This run uses the IHP SG13G2 PDK with a modified .lib file. The gates' delay, capacitance and power values were changed, so the results differ from those of the original IHP SG13G2. The other PDK files (.lef, .gds, wire RC) are unchanged.

==> config.mk <==
export PLATFORM = ihp-sg13g2
export DESIGN_NAME = i2s_mode_sequencer
export DESIGN_NICKNAME = d
export VERILOG_FILES = /design/src/rtl/i2s_mode_sequencer.sv
export SDC_FILE = /design/constraint.sdc
export NUM_CORES = 1
export LEC_CHECK = 0
export BUFFER_PORTS_ARGS = -buffer_cell sg13g2_buf_1
export CAP_MARGIN = 20
export CORE_MARGIN = 20
export CORE_UTILIZATION = 62
export DETAILED_ROUTE_END_ITERATION = 16
export LIB_FILES = /design/modified/sg13g2_stdcell_typ_1p20V_25C.lib
export PLACE_DENSITY = 0.86
export SYNTH_ARGS = -nofsm -noshare
export SYNTH_HDL_FRONTEND = slang
export SYNTH_SLANG_ARGS = --single-unit
==> constraint.sdc <==
create_clock -name clk_i -period 1.7 [get_ports clk_i]
set_input_delay 0.255 -clock clk_i [delete_from_list [all_inputs] [get_ports clk_i]]
set_output_delay 0.255 -clock clk_i [all_outputs]
set_load 0.01 [all_outputs]
==> src/rtl/i2s_mode_sequencer.sv <==
// i2s_mode_sequencer
//   Sequences a mode change on the I2S txrx block. A request is accepted only in IDLE.
//   Before the new config takes effect, the sequencer:
//     1. forces every enable low,
//     2. waits for both FIFOs to drain (bounded by a timeout),
//     3. holds a quiet gap of QUIET_CYC cycles,
//     4. applies the decoded config.
//   Requests that decode to the current config are no-ops.
//   Illegal slave modes are rejected with a one-cycle error pulse.
//
// Parameters
//   QUIET_CYC      cycles all enables stay low before the new config is applied (>= 1)
//   DRAIN_TIMEOUT  maximum cycles spent waiting for the FIFOs to drain (>= 2)
//
// Ports
//   clk_i, rst_i             clock; synchronous active-high reset
//   req_valid_i/req_ready_o  request handshake (ready only in IDLE)
//   req_slave_en_i           requested slave enable
//   req_slave_mode_i         0 = I2S, 1 = DSP, 2 = PDM, 3 = illegal
//   req_master_en_i          requested master enable
//   req_master_dsp_i         requested master DSP mode
//   rx/tx_fifo_empty_i       FIFO empty flags from the txrx block
//   cfg_*_o                  registered enables driven to the txrx block
//   busy_o                   high whenever a reconfiguration is in progress
//   err_mode_o               one-cycle pulse: illegal slave mode rejected
//   err_timeout_o            one-cycle pulse: FIFO drain timed out
module i2s_mode_sequencer #(
  parameter int unsigned QUIET_CYC     = 16,
  parameter int unsigned DRAIN_TIMEOUT = 1024
) (
  input  logic       clk_i,
  input  logic       rst_i,
  input  logic       req_valid_i,
  output logic       req_ready_o,
  input  logic       req_slave_en_i,
  input  logic [1:0] req_slave_mode_i,
  input  logic       req_master_en_i,
  input  logic       req_master_dsp_i,
  input  logic       rx_fifo_empty_i,
  input  logic       tx_fifo_empty_i,
  output logic       cfg_slave_en_o,
  output logic       cfg_slave_dsp_en_o,
  output logic       cfg_slave_pdm_en_o,
  output logic       cfg_master_en_o,
  output logic       cfg_master_dsp_en_o,
  output logic       busy_o,
  output logic       err_mode_o,
  output logic       err_timeout_o
);

  localparam int unsigned DrainW = (DRAIN_TIMEOUT > 1) ? $clog2(DRAIN_TIMEOUT) : 1;
  localparam int unsigned QuietW = (QUIET_CYC > 1) ? $clog2(QUIET_CYC) : 1;
  localparam logic [DrainW-1:0] DrainLast = DrainW'(DRAIN_TIMEOUT - 1);
  localparam logic [QuietW-1:0] QuietLast = QuietW'(QUIET_CYC - 1);

  typedef enum logic [1:0] {StIdle, StDrain, StQuiet, StApply} state_e;

  state_e            state_q;
  logic [DrainW-1:0] drain_cnt_q;
  logic [QuietW-1:0] quiet_cnt_q;

  // Shadow copy of the accepted request.
  logic       sh_slave_en_q;
  logic [1:0] sh_mode_q;
  logic       sh_master_en_q;
  logic       sh_master_dsp_q;

  // Bit order: {slave_en, slave_dsp_en, slave_pdm_en, master_en, master_dsp_en}.
  logic [4:0] cfg_q;
  logic       err_mode_q;
  logic       err_timeout_q;

  logic [4:0] req_cfg;
  logic [4:0] sh_cfg;
  logic       req_mode_bad;
  logic       fifos_empty;

  // The one-hot mode compare keeps DSP and PDM mutually exclusive.
  // Master DSP is gated by master_en.
  always_comb begin
    req_cfg = {req_slave_en_i,
               req_slave_en_i & (req_slave_mode_i == 2'd1),
               req_slave_en_i & (req_slave_mode_i == 2'd2),
               req_master_en_i,
               req_master_en_i & req_master_dsp_i};
    sh_cfg  = {sh_slave_en_q,
               sh_slave_en_q & (sh_mode_q == 2'd1),
               sh_slave_en_q & (sh_mode_q == 2'd2),
               sh_master_en_q,
               sh_master_en_q & sh_master_dsp_q};
  end

  assign req_mode_bad = req_slave_en_i & (req_slave_mode_i == 2'd3);
  assign fifos_empty  = rx_fifo_empty_i & tx_fifo_empty_i;

  always_ff @(posedge clk_i) begin
    if (rst_i) begin
      state_q         <= StIdle;
      drain_cnt_q     <= '0;
      quiet_cnt_q     <= '0;
      sh_slave_en_q   <= 1'b0;
      sh_mode_q       <= 2'd0;
      sh_master_en_q  <= 1'b0;
      sh_master_dsp_q <= 1'b0;
      cfg_q           <= '0;
      err_mode_q      <= 1'b0;
      err_timeout_q   <= 1'b0;
    end else begin
      err_mode_q    <= 1'b0;
      err_timeout_q <= 1'b0;
      unique case (state_q)
        StIdle: begin
          if (req_valid_i) begin
            sh_slave_en_q   <= req_slave_en_i;
            sh_mode_q       <= req_slave_mode_i;
            sh_master_en_q  <= req_master_en_i;
            sh_master_dsp_q <= req_master_dsp_i;
            if (req_mode_bad) begin
              err_mode_q <= 1'b1;
            end else if (req_cfg != cfg_q) begin
              // Enables drop immediately so the txrx block stops before the drain.
              cfg_q       <= '0;
              drain_cnt_q <= '0;
              state_q     <= StDrain;
            end
          end
        end
        StDrain: begin
          // An empty sample wins over a coincident timeout.
          if (fifos_empty) begin
            quiet_cnt_q <= '0;
            state_q     <= StQuiet;
          end else if (drain_cnt_q == DrainLast) begin
            err_timeout_q <= 1'b1;
            quiet_cnt_q   <= '0;
            state_q       <= StQuiet;
          end else begin
            drain_cnt_q <= drain_cnt_q + 1'b1;
          end
        end
        StQuiet: begin
          if (quiet_cnt_q == QuietLast) begin
            state_q <= StApply;
          end else begin
            quiet_cnt_q <= quiet_cnt_q + 1'b1;
          end
        end
        StApply: begin
          cfg_q   <= sh_cfg;
          state_q <= StIdle;
        end
        default: state_q <= StIdle;
      endcase
    end
  end

  assign req_ready_o         = (state_q == StIdle);
  assign busy_o              = (state_q != StIdle);
  assign cfg_slave_en_o      = cfg_q[4];
  assign cfg_slave_dsp_en_o  = cfg_q[3];
  assign cfg_slave_pdm_en_o  = cfg_q[2];
  assign cfg_master_en_o     = cfg_q[1];
  assign cfg_master_dsp_en_o = cfg_q[0];
  assign err_mode_o          = err_mode_q;
  assign err_timeout_o       = err_timeout_q;

endmodule

==> ihp-sg13g2_excerpts/config.mk <==
# Some lines of ihp-sg13g2/config.mk
# The design's config.mk overrides what is set with ?=.
export DONT_USE_CELLS += \
sg13g2_lgcp_1 \
sg13g2_sighold \
sg13g2_slgcp_1 \
sg13g2_dfrbp_2
export CORE_MARGIN ?= 17.5
export PLACE_DENSITY ?= 0.65
export MIN_ROUTING_LAYER    ?= Metal2
export MAX_ROUTING_LAYER    ?= Metal5
==> ihp-sg13g2_excerpts/tech.lef <==
# Some lines of ihp-sg13g2/lef/sg13g2_tech.lef
LAYER Metal2
  TYPE ROUTING ;
  DIRECTION VERTICAL ;
  PITCH 0.48 ;
  WIDTH 0.20 ;
END Metal2
LAYER Metal3
  TYPE ROUTING ;
  DIRECTION HORIZONTAL ;
  PITCH 0.42 ;
  WIDTH 0.20 ;
END Metal3
LAYER Metal4
  TYPE ROUTING ;
  DIRECTION VERTICAL ;
  PITCH 0.48 ;
  WIDTH 0.20 ;
END Metal4
LAYER Metal5
  TYPE ROUTING ;
  DIRECTION HORIZONTAL ;
  PITCH 0.42 ;
  WIDTH 0.20 ;
END Metal5
# Some lines of ihp-sg13g2/lef/sg13g2_stdcell.lef
SITE CoreSite
  CLASS CORE ;
  SIZE 0.48 BY 3.78 ;
END CoreSite
==> ihp-sg13g2_excerpts/setRC.tcl <==
# Some lines of ihp-sg13g2/setRC.tcl
# kohm/um and pF/um, for estimates until the routed wires are extracted.
set_layer_rc -layer Metal2 -resistance 2.53519E-03 -capacitance 1.69121E-04
set_layer_rc -layer Metal3 -resistance 1.54329E-03 -capacitance 1.82832E-04
set_layer_rc -layer Metal4 -resistance 6.31424E-04 -capacitance 1.66454E-04
set_layer_rc -layer Metal5 -resistance 6.84051E-04 -capacitance 8.57431E-05
set_wire_rc -signal -resistance 2.07259E-03 -capacitance 1.73072E-04
set_wire_rc -clock -resistance 2.48603E-03 -capacitance 1.44812E-04
==> ihp-sg13g2_excerpts/modified/cells.lib <==
/* modified .lib (not the original values) */
/* An excerpt, not the whole library; the values are the modified ones that the flow read. It holds,
   for a selection of cell families, the type with the most total area after synthesis (run 1). It
   also covers part of the worst setup path after layout (run 1). Some of that path's arcs have
   their delay table, with only the index points near the path's slews and loads. The other tables
   are samples, cut to their first index points. Everything else is left out. */
/* /design/modified/sg13g2_stdcell_typ_1p20V_25C.lib (modified) */
library (sg13g2_stdcell_typ_1p20V_25C) {
  delay_model : table_lookup;
  capacitive_load_unit (1,pf);
  leakage_power_unit : "1pW";
  time_unit : "1ns";
  voltage_unit : "1V";
  nom_voltage : 1.2;
  power_lut_template (POWER_7x7ds1) {
    variable_1 : input_transition_time;
    variable_2 : total_output_net_capacitance;
  }
  lu_table_template (TIMING_DELAY_7x7ds1) {
    variable_1 : input_net_transition;
    variable_2 : total_output_net_capacitance;
  }
  power_lut_template (passive_POWER_7x1ds1) {
    variable_1 : input_transition_time;
  }
  cell (sg13g2_a21oi_1) {
    area : 9.072;
    cell_leakage_power : 52.6594;
    pin (Y) {
      direction : "output";
      function : "!((A1*A2)+B1)";
      max_capacitance : 0.3;
      timing () {
        related_pin : "A2";
        timing_sense : negative_unate;
        timing_type : combinational;
        cell_rise (TIMING_DELAY_7x7ds1) {
          index_1 ("0.0186, 0.0966, 0.174");
          index_2 ("0.001, 0.0234");
          values ( \
            "0.0686819, 0.233064", \
            "0.103906, 0.274546", \
            "0.12517, 0.309345" \
          );
        }
      }
      internal_power () {
        related_pin : "B1";
        rise_power (POWER_7x7ds1) {
          index_1 ("0.0186, 0.0966, 0.174");
          index_2 ("0.001, 0.0234, 0.039");
          values ( \
            "0.00407884, 0.00489266, 0.00481759", \
            "0.00397073, 0.00444002, 0.00452738", \
            "0.00425082, 0.00430079, 0.00440901" \
          );
        }
      }
    }
    pin (A1) {
      direction : "input";
      capacitance : 0.00262211;
    }
    pin (A2) {
      direction : "input";
      capacitance : 0.00265306;
    }
    pin (B1) {
      direction : "input";
      capacitance : 0.00250411;
    }
  }
  cell (sg13g2_and2_1) {
    area : 9.072;
    cell_leakage_power : 108.712;
    pin (X) {
      direction : "output";
      function : "(A*B)";
      max_capacitance : 0.3;
      timing () {
        related_pin : "A";
        timing_sense : positive_unate;
        timing_type : combinational;
        cell_rise (TIMING_DELAY_7x7ds1) {
          index_1 ("0.0186, 0.0966, 0.174");
          index_2 ("0.001, 0.0234, 0.039");
          values ( \
            "0.0669605, 0.136433, 0.180573", \
            "0.0994721, 0.169927, 0.213991", \
            "0.120807, 0.192097, 0.236388" \
          );
        }
      }
    }
    pin (A) {
      direction : "input";
      capacitance : 0.00254256;
    }
    pin (B) {
      direction : "input";
      capacitance : 0.00253612;
    }
  }
  cell (sg13g2_buf_1) {
    area : 7.2576;
    pin (X) {
      direction : "output";
      function : "A";
      max_capacitance : 0.3;
      timing () {
        related_pin : "A";
        timing_sense : positive_unate;
        timing_type : combinational;
        cell_rise (TIMING_DELAY_7x7ds1) {
          index_1 ("0.3294, 0.6408");
          index_2 ("0.001, 0.0234, 0.039");
          values ( \
            "0.156831, 0.239191, 0.290499", \
            "0.203026, 0.293829, 0.344698" \
          );
        }
      }
    }
    pin (A) {
      direction : "input";
      capacitance : 0.00196915;
    }
  }
  cell (sg13g2_buf_4) {
    area : 14.5152;
    cell_leakage_power : 269.883;
    pin (X) {
      direction : "output";
      function : "A";
      max_capacitance : 1.2;
    }
    pin (A) {
      direction : "input";
      capacitance : 0.00322087;
    }
  }
  cell (sg13g2_dfrbpq_1) {
    area : 48.9888;
    cell_leakage_power : 393.097;
    pin (Q) {
      direction : "output";
      function : "IQ";
      max_capacitance : 0.3;
      timing () {
        related_pin : "CLK";
        timing_sense : non_unate;
        timing_type : rising_edge;
        cell_rise (TIMING_DELAY_7x7ds1) {
          index_1 ("0.0186, 0.0966");
          index_2 ("0.0234, 0.039, 0.0648");
          values ( \
            "0.206047, 0.246331, 0.31317", \
            "0.241523, 0.281915, 0.348421" \
          );
        }
      }
    }
    pin (CLK) {
      direction : "input";
      capacitance : 0.00191108;
      internal_power () {
        rise_power (passive_POWER_7x1ds1) {
          index_1 ("0.0186, 0.0966");
          values ( \
            "0.0134771, 0.0130058" \
          );
        }
      }
    }
    pin (D) {
      direction : "input";
      capacitance : 0.000979538;
    }
    pin (RESET_B) {
      direction : "input";
      capacitance : 0.0035098;
    }
    ff (IQ,IQN) {
      clear : "RESET_B'";
      clocked_on : "CLK";
      next_state : "D";
    }
  }
  cell (sg13g2_inv_1) {
    area : 5.4432;
    cell_leakage_power : 51.6626;
    pin (Y) {
      direction : "output";
      function : "!(A)";
      max_capacitance : 0.3;
      timing () {
        related_pin : "A";
        timing_sense : negative_unate;
        timing_type : combinational;
        cell_rise (TIMING_DELAY_7x7ds1) {
          index_1 ("0.0186, 0.0966");
          index_2 ("0.001, 0.0234, 0.039");
          values ( \
            "0.0250889, 0.103574, 0.156327", \
            "0.0485967, 0.155402, 0.210257" \
          );
        }
      }
    }
    pin (A) {
      direction : "input";
      capacitance : 0.00298215;
    }
  }
  cell (sg13g2_nand2_1) {
    area : 7.2576;
    cell_leakage_power : 64.184;
    pin (Y) {
      direction : "output";
      function : "!(A*B)";
      max_capacitance : 0.3;
    }
    pin (A) {
      direction : "input";
      capacitance : 0.00265506;
    }
    pin (B) {
      direction : "input";
      capacitance : 0.00273987;
    }
  }
  cell (sg13g2_nand4_1) {
    area : 10.8864;
    pin (Y) {
      direction : "output";
      function : "!(A*B*C*D)";
      max_capacitance : 0.3;
      timing () {
        related_pin : "B";
        timing_sense : negative_unate;
        timing_type : combinational;
        cell_fall (TIMING_DELAY_7x7ds1) {
          index_1 ("0.0186, 0.0966, 0.174");
          index_2 ("0.001, 0.0234");
          values ( \
            "0.0883168, 0.309006", \
            "0.12041, 0.348719", \
            "0.143265, 0.386378" \
          );
        }
      }
    }
    pin (A) {
      direction : "input";
      capacitance : 0.00264135;
    }
    pin (B) {
      direction : "input";
      capacitance : 0.00276951;
    }
    pin (C) {
      direction : "input";
      capacitance : 0.00278674;
    }
    pin (D) {
      direction : "input";
      capacitance : 0.00275939;
    }
  }
  cell (sg13g2_nor3_1) {
    area : 9.072;
    cell_leakage_power : 53.2471;
    pin (Y) {
      direction : "output";
      function : "!(A+B+C)";
      max_capacitance : 0.3;
      timing () {
        related_pin : "A";
        timing_sense : negative_unate;
        timing_type : combinational;
        cell_rise (TIMING_DELAY_7x7ds1) {
          index_1 ("0.0186, 0.0966, 0.174");
          index_2 ("0.001, 0.0234");
          values ( \
            "0.0813726, 0.292138", \
            "0.10848, 0.321163", \
            "0.124943, 0.344164" \
          );
        }
      }
    }
    pin (A) {
      direction : "input";
      capacitance : 0.00261955;
    }
    pin (B) {
      direction : "input";
      capacitance : 0.00262937;
    }
    pin (C) {
      direction : "input";
      capacitance : 0.00252192;
    }
  }
  cell (sg13g2_o21ai_1) {
    area : 9.072;
    cell_leakage_power : 60.7872;
    pin (Y) {
      direction : "output";
      function : "!((A1+A2)*B1)";
      max_capacitance : 0.3;
      timing () {
        related_pin : "A2";
        timing_sense : negative_unate;
        timing_type : combinational;
        cell_fall (TIMING_DELAY_7x7ds1) {
          index_1 ("0.0186, 0.0966");
          index_2 ("0.001, 0.0234");
          values ( \
            "0.0389292, 0.132336", \
            "0.0619399, 0.167054" \
          );
        }
      }
      internal_power () {
        related_pin : "B1";
        rise_power (POWER_7x7ds1) {
          index_1 ("0.0186, 0.0966");
          index_2 ("0.001, 0.0234");
          values ( \
            "0.00245112, 0.00319442", \
            "0.00222914, 0.00285281" \
          );
        }
      }
    }
    pin (A1) {
      direction : "input";
      capacitance : 0.0030344;
    }
    pin (A2) {
      direction : "input";
      capacitance : 0.00300654;
    }
    pin (B1) {
      direction : "input";
      capacitance : 0.00288867;
    }
  }
  cell (sg13g2_or2_1) {
    area : 9.072;
    cell_leakage_power : 72.3838;
    pin (X) {
      direction : "output";
      function : "(A+B)";
      max_capacitance : 0.3;
      timing () {
        related_pin : "A";
        timing_sense : positive_unate;
        timing_type : combinational;
        cell_fall (TIMING_DELAY_7x7ds1) {
          index_1 ("0.0966, 0.174");
          index_2 ("0.001, 0.0234");
          values ( \
            "0.120867, 0.185682", \
            "0.141169, 0.207651" \
          );
        }
      }
    }
    pin (A) {
      direction : "input";
      capacitance : 0.00232062;
    }
    pin (B) {
      direction : "input";
      capacitance : 0.00215929;
    }
  }
  cell (sg13g2_tiehi) {
    area : 7.2576;
    cell_leakage_power : 27.2911;
    pin (L_HI) {
      direction : "output";
      function : "1";
    }
  }
  cell (sg13g2_xnor2_1) {
    area : 14.5152;
    cell_leakage_power : 103.227;
    pin (Y) {
      direction : "output";
      function : "!(A^B)";
      max_capacitance : 0.3;
      timing () {
        related_pin : "A";
        timing_sense : non_unate;
        timing_type : combinational;
        cell_rise (TIMING_DELAY_7x7ds1) {
          index_1 ("0.0186, 0.0966");
          index_2 ("0.001, 0.0234");
          values ( \
            "0.0614676, 0.210649", \
            "0.0925897, 0.246999" \
          );
        }
      }
    }
    pin (A) {
      direction : "input";
      capacitance : 0.00556557;
    }
    pin (B) {
      direction : "input";
      capacitance : 0.00503743;
    }
  }
}
(results with the modified .lib)
After elaboration in Yosys (flattened, before gate mapping)

Index checks and enable logic that the tools add are counted.

Flip-flop bits (word level): 28
Bits of input ports: 10
Output and inout port bits: 9
Logic and storage cells: 77

$add $sub $neg: 2
Eq/ne operators: 19
Mux-type cells: 23
Bitwise operators: 11
Reductions and logical operators: 12

Operators with widths:

| kind                    | number |
|---|---|
| $mux W10                | 5 |
| $pmux W10 S2            | 1 |
| $mux W5                 | 3 |
| $mux W2                 | 6 |
| $mux W4                 | 3 |
| $ne A2 B2 Y1 const B    | 6 |
| $add A10 B1 Y10 const B | 1 |
| $eq A10 B10 Y1 const B  | 1 |
| $eq A2 B2 Y1 const B    | 5 |
| $pmux W5 S2             | 1 |
| $and A1 B1 Y1           | 8 |
| $pmux W2 S4             | 1 |
| $pmux W4 S2             | 1 |
| $reduce_bool A2 Y1      | 4 |
| $eq A2 B1 Y1 const B    | 3 |
| $reduce_and A6 Y1       | 1 |
| $reduce_or A3 Y1        | 2 |
| $ne A5 B5 Y1            | 1 |
| $reduce_and A5 Y1       | 1 |
| $add A4 B1 Y4 const B   | 1 |
| $eq A4 B4 Y1 const B    | 1 |
| $reduce_and A4 Y1       | 1 |
| $ne A3 B3 Y1 const B    | 1 |
| $not A1 Y1              | 3 |
| 5 further kinds         | 6 |

Logic depth before layout (Yosys ltp)

Gate-level depths: netlist (run 1).

Word-level depth: 7
Gate-level depth with buffers: 8
Mapped depth without buffers: 6

Worst setup path after synthesis (run 1)

Ideal clock, no wire load.

Path type: flip-flop to flip-flop
Start point: reg state_q[1]
End point: reg drain_cnt_q[9]
Setup time: 0.116 ns
Arrival time: 1.057 ns
Required time: 1.584 ns
Setup slack: 0.527 ns
Cell stages (with the launch flop): 9
Path buffers: 3
Clock period less this slack: 1.173 ns
Cell sequence: dfrbpq_1 -> buf_8 -> or2_1 -> buf_4 -> nor2_2 -> a221oi_1 -> buf_4 -> or4_2 -> a21oi_2

Longest elaborated chain between the ends: 3
Elaborated cells between the ends (all ways): 10
Classes of those cells: eq/ne: 6; mux: 1; reduce/logical: 3

Ends and longest elaborated chain:

| item                                                 | RTL line | source |
|---|---|---|
| from (decl)                                          | 58       | `state_e state_q;` |
| from (signal assigned)                               | 98       | `state_q <= StIdle;` |
| from (signal assigned)                               | 124      | `state_q <= StDrain;` |
| from (signal assigned)                               | 132      | `state_q <= StQuiet;` |
| $eq A2 B1 Y1 or $logic_not A2 Y1 (tied branches)     | 111      | `unique case (state_q)` |
| $ne A2 B2 Y1 (no line), or another cell as far along | -        |  |
| $reduce_and A6 Y1 (no line)                          | -        |  |
| to (signal assigned)                                 | 138      | `drain_cnt_q <= drain_cnt_q + 1'b1;` |
| to (decl)                                            | 59       | `logic [DrainW-1:0] drain_cnt_q;` |

Several ways; a longest one is shown, not always the timed one.
A chain may end at the register's enable or synchronous reset.

Final worst setup path (run 1)

Start point: reg drain_cnt_q[1]
End point: reg drain_cnt_q[1]

Longest elaborated chain between the ends: 4
Elaborated cells between the ends (all ways): 7
Classes of those cells: add/sub: 1; eq/ne: 2; mux: 3; reduce/logical: 1

Ends and longest elaborated chain:

| item            | RTL line | source |
|---|---|---|
| $add A10 B1 Y10 | 138      |  |
| $mux W10        | 133      | `end else if (drain_cnt_q == DrainLast) begin` |
| $mux W10        | 130      | `if (fifos_empty) begin` |
| $pmux W10 S2    | 111      |  |

Several ways; a longest one is shown, not always the timed one. The select of a mux whose other input is x is not followed.

Use of the excerpt's cells after synthesis (run 1)

Cells by type:

| library cell     | number | area (um2) |
|---|---|---|
| dfrbpq_1         | 28     | 1371.7 |
| a21oi_1          | 23     | 208.7 |
| o21ai_1          | 21     | 190.5 |
| nand2_1          | 20     | 145.2 |
| nor3_1           | 11     | 99.8 |
| inv_1            | 11     | 59.9 |
| and2_1           | 5      | 45.4 |
| buf_4            | 3      | 43.5 |
| nand4_1          | 4      | 43.5 |
| xnor2_1          | 2      | 29.0 |
| or2_1            | 2      | 18.1 |
| buf_1            | 2      | 14.5 |
| tiehi            | 1      | 7.3 |
| other types (18) | 60     | 649.4 |
| all cells        | 193    | 2926.5 |

Cell delays on the worst setup path of the routed design (run 1)

Extracted parasitics: loads include the wires, and delays are computed at the effective capacitance, not at the whole load.

Path type: flip-flop to flip-flop
Clock arrival at the launching flip-flop: 0.2404 ns

Arc by arc:

| library cell | timing arc | edge in and out | wire delay to the input (ns) | input transition (ns) | load capacitance (pF) | arc delay (ns) | output arrival (ns) |
|---|---|---|---|---|---|---|---|
| dfrbpq_1     | CLK->Q     | rise->rise      | 0.0000                       | 0.0735                | 0.0288                | 0.2448         | 0.4852 |
| nand4_1      | B->Y       | rise->fall      | 0.0004                       | 0.1141                | 0.0081                | 0.1991         | 0.6848 |
| or2_1        | A->X       | fall->fall      | 0.0001                       | 0.1632                | 0.0147                | 0.1786         | 0.8635 |
| a221oi_1     | B1->Y      | fall->rise      | 0.0002                       | 0.0630                | 0.0226                | 0.3824         | 1.2460 |
| buf_1        | A->X       | rise->rise      | 0.0002                       | 0.4209                | 0.0084                | 0.1984         | 1.4447 |
| o21ai_1      | A2->Y      | rise->fall      | 0.0001                       | 0.0640                | 0.0040                | 0.0658         | 1.5106 |
| a21oi_1      | A2->Y      | fall->rise      | 0.0000                       | 0.0804                | 0.0035                | 0.1158         | 1.6264 |

Arrival time: 1.6264 ns
Required time: 1.8204 ns
Setup slack: 0.1940 ns

(results with the modified .lib)
==> results of run 1 <==
worst min-delay path: cells and delay by family:
kind,cells,cell delay [ns]
buffers and inverters,1,0.08
AO/OA/AOI/OAI,1,0.06
AND/OR/NAND/NOR,1,0.05
area by class of cell:
| type | count | area [sq um] | share of cell area |
|---|---|---|---|
| clock buffer | 5 | 45.36 | 0.01391 |
| inverter | 11 | 59.88 | 0.01836 |
| multi-input combinational | 147 | 1406 | 0.4313 |
| sequential | 28 | 1372 | 0.4207 |
| tie | 28 | 203.2 | 0.06233 |
| timing repair buffer | 24 | 174.2 | 0.05342 |
through the flow:
stage	instance area [sq um]	cells	power (mW)	setup WS [ns]
after global routing	3260	243	1.571	0.01642
after floorplan	3123	220	1.325	0.5268
after CTS	3260	243	1.532	0.1982
after detailed placement	3215	238	1.350	0.2189
after global placement	3215	238	1.343	0.3109
final	3260	243	1.528	0.1940
sequential cells by signal, indices dropped and copies added, names as in the netlist:
register / count
sh_master_en_q: 1
sh_master_dsp_q: 1
err_mode_o: 1
quiet_cnt_q: 4
cfg_q: 5
state_q: 2
err_timeout_o: 1
drain_cnt_q: 10
sh_mode_q: 2
sh_slave_en_q: 1
cells by family after synthesis:
logic type                synth area share
AOI/OAI and AO/OA                   0.1946
xor gates and xnor gates          0.009920
buffers and inverters              0.04836
DFF                                 0.4687
other                             0.002480
and+or+nand+nor                     0.2759
worst paths after layout:
check                                               endpoint  slack (ns)  cells after the start
worst min register to register         cfg_q[0]$_SDFFE_PP0P_        0.30                      2
worst max register to register   drain_cnt_q[1]$_SDFFE_PP0P_        0.19                      6
worst max-delay path             drain_cnt_q[1]$_SDFFE_PP0P_        0.19                      6
worst min-delay path            sh_master_dsp_q$_SDFFE_PP0P_        0.24                      3
power by group through the flow:
stage	combinational, mW	sequential, mW	clock (mW)
6_report	0.194	1.14	0.199
5_1_grt	0.213	1.13	0.224
4_1_cts	0.191	1.13	0.207
3_5_place_dp	0.190	1.16	0
3_3_place_gp	0.185	1.16	0
2_1_floorplan	0.172	1.15	0
synth_stat cells:
master | count | area share
sg13g2_dfrbpq_1 | 28 | 0.47
sg13g2_nand2b_2 | 1 | 0.0050
sg13g2_nor3_1 | 11 | 0.034
sg13g2_buf_8 | 1 | 0.0081
sg13g2_buf_4 | 3 | 0.015
sg13g2_nor2b_1 | 6 | 0.019
sg13g2_or4_2 | 1 | 0.0056
sg13g2_tiehi | 1 | 0.0025
sg13g2_o21ai_1 | 21 | 0.065
sg13g2_nand2_1 | 20 | 0.050
sg13g2_a221oi_1 | 5 | 0.025
sg13g2_buf_1 | 2 | 0.0050
sg13g2_a21oi_1 | 23 | 0.071
sg13g2_nand3b_1 | 1 | 0.0043
sg13g2_nand3_1 | 11 | 0.034
sg13g2_xnor2_1 | 2 | 0.0099
sg13g2_or2_1 | 2 | 0.0062
sg13g2_a21oi_2 | 2 | 0.0099
sg13g2_or4_1 | 1 | 0.0050
sg13g2_and2_1 | 5 | 0.015
sg13g2_nor2_2 | 2 | 0.0074
sg13g2_a21o_1 | 2 | 0.0087
sg13g2_a22oi_1 | 4 | 0.015
sg13g2_and3_1 | 1 | 0.0043
sg13g2_nor2_1 | 13 | 0.032
sg13g2_and4_1 | 3 | 0.015
sg13g2_nor4_1 | 2 | 0.0074
sg13g2_inv_1 | 11 | 0.020
sg13g2_nor4_2 | 1 | 0.0074
sg13g2_nand4_1 | 4 | 0.015
sg13g2_nand2b_1 | 3 | 0.0093
cell usage in the layout (no fill, tap or decap):
master | synthesis | final
sg13g2_a21o_1 | 2 | 2
sg13g2_a21oi_1 | 23 | 23
sg13g2_a21oi_2 | 2 | 2
sg13g2_a221oi_1 | 5 | 5
sg13g2_a22oi_1 | 4 | 4
sg13g2_and2_1 | 5 | 5
sg13g2_and3_1 | 1 | 1
sg13g2_and4_1 | 3 | 3
sg13g2_buf_1 | 2 | 24
sg13g2_buf_2 | 0 | 5
sg13g2_dfrbpq_1 | 28 | 28
sg13g2_inv_1 | 11 | 11
sg13g2_nand2_1 | 20 | 20
sg13g2_nand2b_1 | 3 | 3
sg13g2_nand2b_2 | 1 | 1
sg13g2_nand3_1 | 11 | 11
sg13g2_nand3b_1 | 1 | 1
sg13g2_nand4_1 | 4 | 4
sg13g2_nor2_1 | 13 | 13
sg13g2_nor2_2 | 2 | 2
sg13g2_nor2b_1 | 6 | 6
sg13g2_nor3_1 | 11 | 11
sg13g2_nor4_1 | 2 | 2
sg13g2_nor4_2 | 1 | 1
sg13g2_o21ai_1 | 21 | 21
sg13g2_or2_1 | 2 | 2
sg13g2_or4_1 | 1 | 1
sg13g2_or4_2 | 1 | 1
sg13g2_tiehi | 1 | 28
sg13g2_xnor2_1 | 2 | 2
metal layers:
layer   global-route usage  up-vias  wire length [um]
Metal1                   -      784                 -
Metal2              0.1673      683              2652
Metal3             0.09200       78              2203
Metal4            0.004827        0               460
Metal5                   0        -                 0
==> results.txt, run 1 <==
* Total core area: 0.004380 sq mm
- Worst rel slew slack: 0.8321
- Sequential share of the synthesized area: 0.4687
- Hold violation count in the final report: 0
* Iter 0 DRT Violations: 132
- Tightest Hold Check Type: in -> reg
* Initial cell density of the core: 0.6682
- The analysis attributes to net switching a power of 0.2344 mW.
- The run finished with clean final reports.
* Biggest fanout along the worst timing path: 7
- The root buffer cell chosen for the clock tree is sg13g2_buf_2.
- Via count of the first global-routing pass: 1,488
* Die area: 0.01182 sq mm
- Count of fill cells added during filler insertion: 183
- Post-synthesis instance area: 0.002927 sq mm
* Minimum period implied by the final worst setup slack: 1.506 ns
- After clock tree synthesis, the repair step resized 0 gates.
- For this run, the slowest stage of the critical path takes 0.38 ns.
* Congestion Overflow GR: 0
* Launch point of the critical path: drain_cnt_q[1]$_SDFFE_PP0P_
* Global-route wire length before repair: 8.575 mm
* Synth-to-Final Area Change: 11.41%
- Final setup fails: 0
- Post-CTS timing repair inserted 0 buffers for setup.
- Flip-flop and latch count after synthesis: 28
* Largest clock skew in the final design: 0.003377 ns
- The worst-case IR drop observed on VDD is 3.715 mV.
* Longest Clk Path Bufs: 2
- MaxCap Viol Count: 0
- Power density of the placed cells: 468.8 mW/mm^2
* Detailed-route wire length: 5.316 mm
- Utilization after layout: 0.7444
- Clock sinks: 28
- H-tree lvl count: 2
- Critical setup path kind: reg -> reg
- Hold Buf Count CTS: 0
* Port-buffer cells: 18
* Aggregate negative setup slack: 0 ns
- The worst setup path is captured at a register.
- Number of standard cells after synthesis: 193
* Floorplan die width: 108.7 um
* Post-route DRC: 0
- In the final layout, the share of cells above drive strength 1 is 0.04938.
- The congestion estimate from routability-driven global placement came to 0.5192.
- At the worst endpoint, the required time is 1.82 ns.
- Setup repair after global routing missed its margin: false
- Start of the worst register-to-register path: drain_cnt_q[1]$_SDFFE_PP0P_
- Pins over their fanout limit: 0
* Tapcell Cnt: 0
- The cell family contributing the most delay on the critical path is compound AO/OA/AOI/OAI gates.
- For this run, the number of Yosys warnings is 1.
* Portion of total power attributed to combinational logic: 0.127
- The worst setup path is launched from a register.
- Post-DR wirelength/cell: 21.88 um
- LEAKAGE: 47.39 nW
- Register clock-pin slew on the reported worst setup and hold paths: 0.07 ns
* Arrival time reported for the critical path endpoint: 1.63 ns
- Across every metal layer, demand over resource in global routing totals 0.06339.
* Switching part of the total power: 0.1534
- The first detailed-routing pass ran for 4 iterations.
- For the pin with the worst max-slew slack, the measured transition is 0.4209 ns.
* Number of buffers and inverters on the critical path: 1
- Unique cell type count in the Yosys netlist: 31
- CTS Buf Count: 5
* Final hold slack: 0.2379 ns
- Number of nets in the layout: 255
* Clock latency on the worst-skew pair: 0.24 ns
* Reg power frac: 0.743
- The signal on the critical path passes through nand4_1, or2_1, a221oi_1, buf_1, o21ai_1, a21oi_1.
- In this run the most critical hold path is launched from req_master_dsp_i.
* Pin count of the biggest net entering global routing: 9
- The largest individual stage delay along the critical path comes from the cell sg13g2_a221oi_1.
- The number of antenna diodes in the final layout is 0.
* Clock tree from TritonCTS: built
- Of the total power, the clock network draws 0.130.
- HPWL Detailed: 4.139 mm
* Internal power of the cells: 1.294 mW
- During I/O placement, the number of pins put on the boundary was 19.
- A synthesized cell averages 15.16 sq um.
* Count of vias placed by the detailed router: 1,545
- Dividing the final minimum period by the clock period gives 0.8859.
- Count of antenna-violating nets left after detailed routing: 0
* Maximum clock frequency: 0.6640 GHz
* Vias/cell: 6.358
- Number of pins exceeding their max-slew limit in the final report: 0
* Cell Rows: 17
* Number of antenna violations at the first check in global routing: 0
- The die is 108.7 um tall.
Note: power is estimated with default switching activity, not from simulation.
==> run 2: changes to the inputs <==
- CTS_BUF_LIST: default -> sg13g2_buf_8 sg13g2_buf_16
- GPL_TIMING_DRIVEN: default -> 0
(results with the modified .lib)
==> results.txt, run 2 (same netlist as run 1, synthesis figures left out) <==
- The flow ran to the end, and the final reports show no timing, DRC or antenna violations.
- CTS Buf Count: 5 (unchanged)
- Largest clock skew in the final design: 0.001957 ns (-0.001420 ns)
- The required arrival time at the worst endpoint is 1.72 ns (-0.10 ns).
- The post-CTS setup buffer count was 0 (unchanged).
- Leaving out fill and tap cells, the most frequent cells in the layout are sg13g2_dfrbpq_1, sg13g2_tiehi, sg13g2_buf_1, sg13g2_a21oi_1, sg13g2_o21ai_1.
- Reg2reg setup slack: 0.25 ns (+0.06 ns)
* H-tree lvl count: 2 (unchanged)
- Initial cell density of the core: 0.6682 (unchanged)
- The number of design-rule violations left by the first detailed-router iteration was 202 (+53%).
* Number of antenna violations at the first check in global routing: 0 (unchanged)
- The number of tapcells is 0 (unchanged).
- The maximum achievable frequency is 0.6907 GHz (+4.0%).
- STA classifies the critical path startpoint as a register.
- Power density of the placed cells: 542.2 mW/mm^2 (+16%)
* I/O pin total: 19 (unchanged)
- Tightest Hold Check Type: reg -> reg
* Congestion Overflow GR: 0 (unchanged)
* Count of antenna-violating nets left after detailed routing: 0 (unchanged)
* MaxCap Viol Count: 0 (unchanged)
* Port-buffer cells: 18 (unchanged)
- Aggregate negative setup slack: 0 ns (unchanged)
* Number of resized instances in the post-cts repair step: 0 (unchanged)
- Clock Root Buffer: sg13g2_buf_8
- The signal on the critical path passes through nand4_1, or2_1, a221oi_1, buf_4, nor2_2, a221oi_1.
- Setup crit end kind: register
- Register ranked first by flip-flop count: drain_cnt_q
- Count of vias placed by the detailed router: 1,571 (+1.7%)
- The number of flip-flops under the largest register name came to 10 (unchanged).
- The detailed-routing iteration count for the pre-antenna-repair pass is 4 (unchanged).
- The weighted congestion reported at the end of routability-driven placement is 0.5204 (+0.23%).
* Share of final-layout standard cells stronger than drive strength 1: 0.06504 (+0.01566)
* Detailed-route wire length: 5.471 mm (+2.9%)
- HPWL Detailed: 4.324 mm (+4.5%)
* Slew of the pin with the lowest slew margin: 0.4188 ns (-0.002083 ns)
* Post-route DRC: 0 (unchanged)
- Number of nets in the layout: 258 (+1.2%)
- Synth-to-Final Area Change: 15.93%
- Antenna Cells: 0 (unchanged)
- Register clock-pin slew on the reported worst setup and hold paths: 0.03 ns (-0.04 ns)
* LEAKAGE: 44.07 nW (-7.0%)
* Floorplan die width: 108.7 um (unchanged)
* Cell repeated most along the worst path: sg13g2_a221oi_1
- Pins over their fanout limit: 0 (unchanged)
- The final number of setup-violating endpoints is 0 (unchanged).
- The number of placement rows is 17 (unchanged).
- The largest buffer count on any clock path came to 2 (unchanged).
- The smallest hold slack came to 0.2829 ns (+0.04494 ns).
- The core area was 0.004380 sq mm (unchanged).
- Setup repair after global routing left no endpoint under its margin.
- Die area: 0.01182 sq mm (unchanged)
* Tot GR Track Use: 0.06459 (+0.001206)
* Overall die height: 108.7 um (unchanged)
- The clock sink total was 28 (unchanged).
* Clock latency on the worst-skew pair: 0.17 ns (-0.07 ns)
* Largest registers: drain_cnt_q x10, cfg_q x5, quiet_cnt_q x4
- The period utilization is 0.8517 (-0.03418).
* CP top delay family: simple AND/OR/NAND/NOR gates
- Post-DR wirelength/cell: 22.24 um (+1.7%)
- The largest fanout on the critical path came to 7 (unchanged).
- Number of buffers and inverters on the critical path: 1 (unchanged)
- Number of pins exceeding their max-slew limit in the final report: 0 (unchanged)
* Via count of the first global-routing pass: 1,460 (-1.9%)
- Hold violation count in the final report: 0 (unchanged)
- The data arrival time of the critical path is 1.47 ns (-0.16 ns).
* Hold Buf Count CTS: 0 (unchanged)
- Clock tree from TritonCTS: built
* Minimum period implied by the final worst setup slack: 1.448 ns (-0.05811 ns)
* Count of fill cells added during filler insertion: 204 (+11%)
- The largest net degree at the start of global routing is 9 (unchanged).
* Critical setup path kind: reg -> reg
* Vias/cell: 6.386 (+0.44%)
* Delay contributed by the slowest stage of the critical path: 0.22 ns (-0.16 ns)
* Global-route wire length before repair: 8.863 mm (+3.4%)
* Worst path slowest cell: sg13g2_dfrbpq_1
- Maximum vdd drop: 8.396 mV (+130%)
- The headroom to the max-slew limit was 0.8330 (about the same).
run 2: cell count changes in the layout (fill, tap and decap cells not counted), sizes merged:
cell	previous run	this run
buf	29	32
run 2: routing by layer:
metal | up-vias | part of all wire | GRT usage | wire length [um]
Metal5 | - | 0 | 0 | 0
Metal4 | 0 | 0.060 | 0.001207 | 326
Metal3 | 61 | 0.41 | 0.08990 | 2218
Metal2 | 716 | 0.54 | 0.1794 | 2927
Metal1 | 794 | - | - | -
run 2: layout make-up:
class	instances	area [sq um]	share of cell area
clock buffers	5	117.9	0.03476
inverters	11	59.88	0.01765
repair buffers	21	152.4	0.04492
multi-input cells	147	1406	0.4144
flip-flops and latches	28	1372	0.4043
plain buffers	6	81.65	0.02406
tie cells	28	203.2	0.05989
run 2: worst paths after layout:
| check | start | endpoint | cells past startpoint |
|---|---|---|---|
| max reg2reg | drain_cnt_q[1]$_SDFFE_PP0P_ | drain_cnt_q[8]$_SDFFE_PP0P_ | 6 |
| min | sh_master_dsp_q$_SDFFE_PP0P_ | cfg_q[0]$_SDFFE_PP0P_ | 2 |
| max | drain_cnt_q[1]$_SDFFE_PP0P_ | drain_cnt_q[8]$_SDFFE_PP0P_ | 6 |
| min reg2reg | sh_master_dsp_q$_SDFFE_PP0P_ | cfg_q[0]$_SDFFE_PP0P_ | 2 |
run 2: tightest hold or removal path, stage by stage, from the launching register on:
cell and delay (ns):
sg13g2_dfrbpq_1 0.16, sg13g2_nand4_1 0.05, sg13g2_o21ai_1 0.04
run 2: power by group:
group,internal (mW),total (mW),switching [mW]
Sequential,1.13,1.15,0.0159
Combinational,0.116,0.236,0.120
Clock,0.337,0.458,0.120
run 2: metrics by stage:
| stage | instance area [sq um] | cells | util | power (mW) | worst slack, ns |
|---|---|---|---|---|---|
| floorplan | 3123 | 220 | - | 1.325 | 0.5268 |
| global placement | 3253 | 238 | 0.7428 | 1.378 | 0.2042 |
| finish | 3393 | 246 | 0.7746 | 1.840 | 0.2521 |
| global route | 3393 | 246 | 0.7746 | 1.892 | 0.1527 |
| CTS | 3393 | 246 | 0.7746 | 1.843 | 0.2846 |
| detailed placement | 3275 | 241 | 0.7477 | 1.386 | 0.1356 |
==> run 3: changes to the inputs <==
- ABC_AREA: default -> 1
(results with the modified .lib)
==> results.txt, run 3 <==
* Port-buffer cells: 18 (unchanged)
* CTS Buf Count: 5 (unchanged)
* Clock tree from TritonCTS: built
- Via count of the first global-routing pass: 1,442 (-1.2%)
- Commonest cells in the synthesized netlist: sg13g2_nor2_1, sg13g2_inv_1, sg13g2_dfrbpq_1
* Vias/cell: 5.414 (-15%)
* LEAKAGE: 43.39 nW (-1.5%)
- Share of power burned in the clock network: 0.181 (-0.068)
- Global-route wire length before repair: 8.330 mm (-6.0%)
- The count of synthesis-stage warnings from yosys is 1 (unchanged).
- Sw Pwr: 0.5293 mW (+110%)
* Worst path slowest cell: sg13g2_nor3_2
- The number of cell instances on the worst register-to-register path is 11 (+5).
- The most common cell in the synthesized netlist is sg13g2_nor2_1.
* Floorplan die width: 108.5 um (-0.22%)
- Antenna Cells: 0 (unchanged)
* Largest register FFs: 10 (unchanged)
- Setup crit end kind: register
* MaxCap Viol Count: 0 (unchanged)
- Number of pins exceeding their max-slew limit in the final report: 0 (unchanged)
* Post-DR wirelength/cell: 18.48 um (-17%)
- The transition time at the pin with the least slew margin was 0.2530 ns (-0.1658 ns).
* Synthesized area divided by synthesized cell count: 14.18 sq um (-6.5%)
- Number of buffers and inverters on the critical path: 5 (+4)
- The CTS H-tree depth was 2 (unchanged).
* Critical setup path kind: reg -> reg
- Iter 0 DRT Violations: 56 (-72%)
- Flip-flop and latch count after synthesis: 28 (unchanged)
- Post-Place Cell Area: 0.003291 sq mm (+0.50%)
- The worst-case register-to-register setup slack was 0.1 ns (-0.16 ns).
* Largest clock skew in the final design: 0.0009087 ns (-0.001048 ns)
- Wire length on Metal3: 2.285 mm (+3.0%)
* Routed length on Metal2: 2.519 mm (-14%)
- Register clock-pin slew on the reported worst setup and hold paths: 0.03 ns (about the same)
- The DRC violation count after routing was 0 (unchanged).
* Longest Clk Path Bufs: 2 (unchanged)
- Placed insts: 258 (+7.1%)
- The number of cells on the critical path came to 11 (+5).
- The post-synthesis instance total came to 205 (+6.2%).
* Required time of the critical path: 1.76 ns (+0.04 ns)
* Die area: 0.01177 sq mm (-0.43%)
- Number of search-and-repair iterations in the first detailed-routing pass: 4 (unchanged)
- Ranked by flip-flop count, first place goes to drain_cnt_q.
* Count of vias placed by the detailed router: 1,478 (-5.9%)
- The clock network latency to the later pin of the worst-skew pair is 0.16 ns (about the same).
* Sequential share of the synthesized area: 0.4719 (+0.003212)
- The data arrival time of the critical path is 1.66 ns (+0.19 ns).
- Number of antenna violations at the first check in global routing: 0 (unchanged)
* Power density of the placed cells: 732.8 mW/mm^2 (+35%)
- By area the synthesized netlist is led by sg13g2_dfrbpq_1, sg13g2_nor2_1, sg13g2_inv_1, sg13g2_o21ai_1, sg13g2_nor3_1.
* Leading cell type in the layout, fill and taps excluded: sg13g2_nor2_1
* Delay contributed by the slowest stage of the critical path: 0.24 ns (+0.02 ns)
- The floorplan die height came to 108.5 um (-0.22%).
- Reg power frac: 0.537 (-0.086)
- In the synthesized netlist the dominant register cell turns out to be sg13g2_dfrbpq_1.
- The final standard cell count with taps included and fillers excluded came to 273 (+11%).
- Maximum clock frequency: 0.6233 GHz (-9.8%)
- STA classifies the critical path startpoint as a register.
- Detailed-route wire length: 5.044 mm (-7.8%)
- Biggest fanout along the worst timing path: 8 (+1)
* Total core area: 0.004380 sq mm (unchanged)
- Largest registers: drain_cnt_q x10, cfg_q x5, quiet_cnt_q x4
* Unique cell type count in the Yosys netlist: 26 (-16%)
- Start of the worst register-to-register path: state_q[0]$_SDFFE_PP0P_
- HPWL Detailed: 3.830 mm (-11%)
* Clock Root Buffer: sg13g2_buf_8
- The design internal power came to 2.030 mW (+28%).
- In the layout the commonest cells are sg13g2_nor2_1, sg13g2_buf_1, sg13g2_inv_1, sg13g2_dfrbpq_1, sg13g2_tiehi.
- Cells traversed along the worst timing path: inv_1, nor2_1, inv_2, buf_1, nor3_2, nor2b_2, buf_8, buf_2, nor3_1, nor2_2, nor2b_2
- Hold Buf Count CTS: 0 (unchanged)
- The final number of setup-violating endpoints was 0 (unchanged).
- The largest net degree at the start of global routing was 9 (unchanged).
* CP Capture Point: drain_cnt_q[8]$_SDFFE_PP0P_
- The area share of the largest cell type after synthesis is 0.4719 (+0.003212).
* Launch point of the critical path: state_q[0]$_SDFFE_PP0P_
- The Metal4 wirelength from detailed routing is 238 um (-27%).
* Worst rel slew slack: 0.8991 (+0.06614)
* Tot GR Track Use: 0.06138 (-0.003211)
- The clock sink total is 28 (unchanged).
- Endpoint of the lowest-slack register-to-register path: drain_cnt_q[8]$_SDFFE_PP0P_
- Share of final-layout standard cells stronger than drive strength 1: 0.1099 (+0.04485)
- Cell Rows: 17 (unchanged)
- Final critical-path share of the clock period: 0.9438 (+0.09206)
- The post-layout worst setup margin is 0.09562 ns (-0.1565 ns).
* Tightest Hold Check Type: reg -> reg
- Pre-CTS WS: -0.05163 ns (-0.1872 ns)
- Status: finished clean
- The part of the power in combinational logic is 0.283 (+0.155).
- CP top delay family: simple AND/OR/NAND/NOR gates
* Hold violation count in the final report: 0 (unchanged)
* Congestion Overflow GR: 0 (unchanged)
- Tapcell Cnt: 0 (unchanged)
* Finished layout cell area: 0.003493 sq mm (+2.9%)
* Number of nets in the layout: 285 (+10%)
- Initial cell density of the core: 0.6636 (-0.004557)
* Pins over their fanout limit: 0 (unchanged)
- Maximum vdd drop: 10.45 mV (+24%)
- The number of primary I/O pins was 19 (unchanged).
- Cell accounting for the most synthesized area: sg13g2_dfrbpq_1
- Post-synthesis instance area: 0.002907 sq mm (-0.68%)
- Minimum period implied by the final worst setup slack: 1.604 ns (+0.1565 ns)
* Final RePlAce weighted congestion: 0.5058 (-2.8%)
- Switching part of the total power: 0.2068 (+0.06758)
* Cell repeated most along the worst path: sg13g2_nor2b_2
- Relative to the synthesized area, the layout overhead comes to 20.16%.
- Count of antenna-violating nets left after detailed routing: 0 (unchanged)
[run 3: tightest hold or removal path, cell delays in order (launching register included)]
cell	delay [ns]
sg13g2_dfrbpq_1	0.16
sg13g2_nor2_1	0.07
sg13g2_nor2b_1	0.03
[run 3: how the worst min path moves through the flow]
stage | end | slack [ns] | cells past startpoint | start
final | drain_cnt_q[9]$_SDFFE_PP0P_ | 0.29 | 2 | drain_cnt_q[9]$_SDFFE_PP0P_
after global routing | drain_cnt_q[9]$_SDFFE_PP0P_ | 0.32 | 2 | drain_cnt_q[9]$_SDFFE_PP0P_
after CTS | sh_master_en_q$_SDFFE_PP0P_ | 0.30 | 2 | sh_master_en_q$_SDFFE_PP0P_
after detailed placement | sh_slave_en_q$_SDFFE_PP0P_ | 0.29 | 2 | sh_slave_en_q$_SDFFE_PP0P_
after global placement | sh_master_dsp_q$_SDFFE_PP0P_ | 0.29 | 2 | sh_master_dsp_q$_SDFFE_PP0P_
after floorplan | sh_master_dsp_q$_SDFFE_PP0P_ | 0.27 | 2 | sh_master_dsp_q$_SDFFE_PP0P_
[run 3: layout make-up]
type,instances,area [sq um]
repair buffers,36,264.9
inverters,34,188.7
fillers,185,887.2
plain buffers,5,59.88
multi-input cells,137,1286
tie cells,28,203.2
flip-flops and latches,28,1372
clock buffers,5,117.9
[run 3: timing repair]
action	in CTS	in global routing
setup endpoints to repair	9	10
setup buffers	2	8
pin swaps	2	5
gates resized for setup	0	3
[run 3: through the flow]
stage | power, mW | setup TNS, ns | hold WS (ns) | util
final | 2.559 | 0 | 0.2940 | 0.7974
after global routing | 2.668 | -0.05712 | 0.3204 | 0.7974
after CTS | 2.520 | 0 | 0.3005 | 0.7817
after detailed placement | 2.056 | -0.2727 | 0.2908 | 0.7515
after global placement | 2.011 | 0 | 0.2855 | 0.7382
after floorplan | 1.890 | 0 | 0.2666 | -
[run 3: cells by family after synthesis]
kind of cell | share of synthesized area
xor+xnor | 0.004994
buf+inv | 0.08552
simple gates | 0.3177
compound gates | 0.1173
other cells | 0.002497
flops | 0.4719
[run 3: power by group through the flow]
stage	registers, mW	clock network (mW)	logic, mW
4_1_cts	1.37	0.468	0.681
5_1_grt	1.38	0.490	0.798
3_3_place_gp	1.38	0	0.635
3_5_place_dp	1.38	0	0.675
2_1_floorplan	1.37	0	0.524
6_report	1.37	0.462	0.723
[run 3: metal layers]
layer   vias up  part of all wire  global-route usage
Metal5        -                 0                   0
Metal4        0             0.047                   0
Metal3       41              0.45             0.09588
Metal2      640              0.50              0.1578
Metal1      797                 -                   -
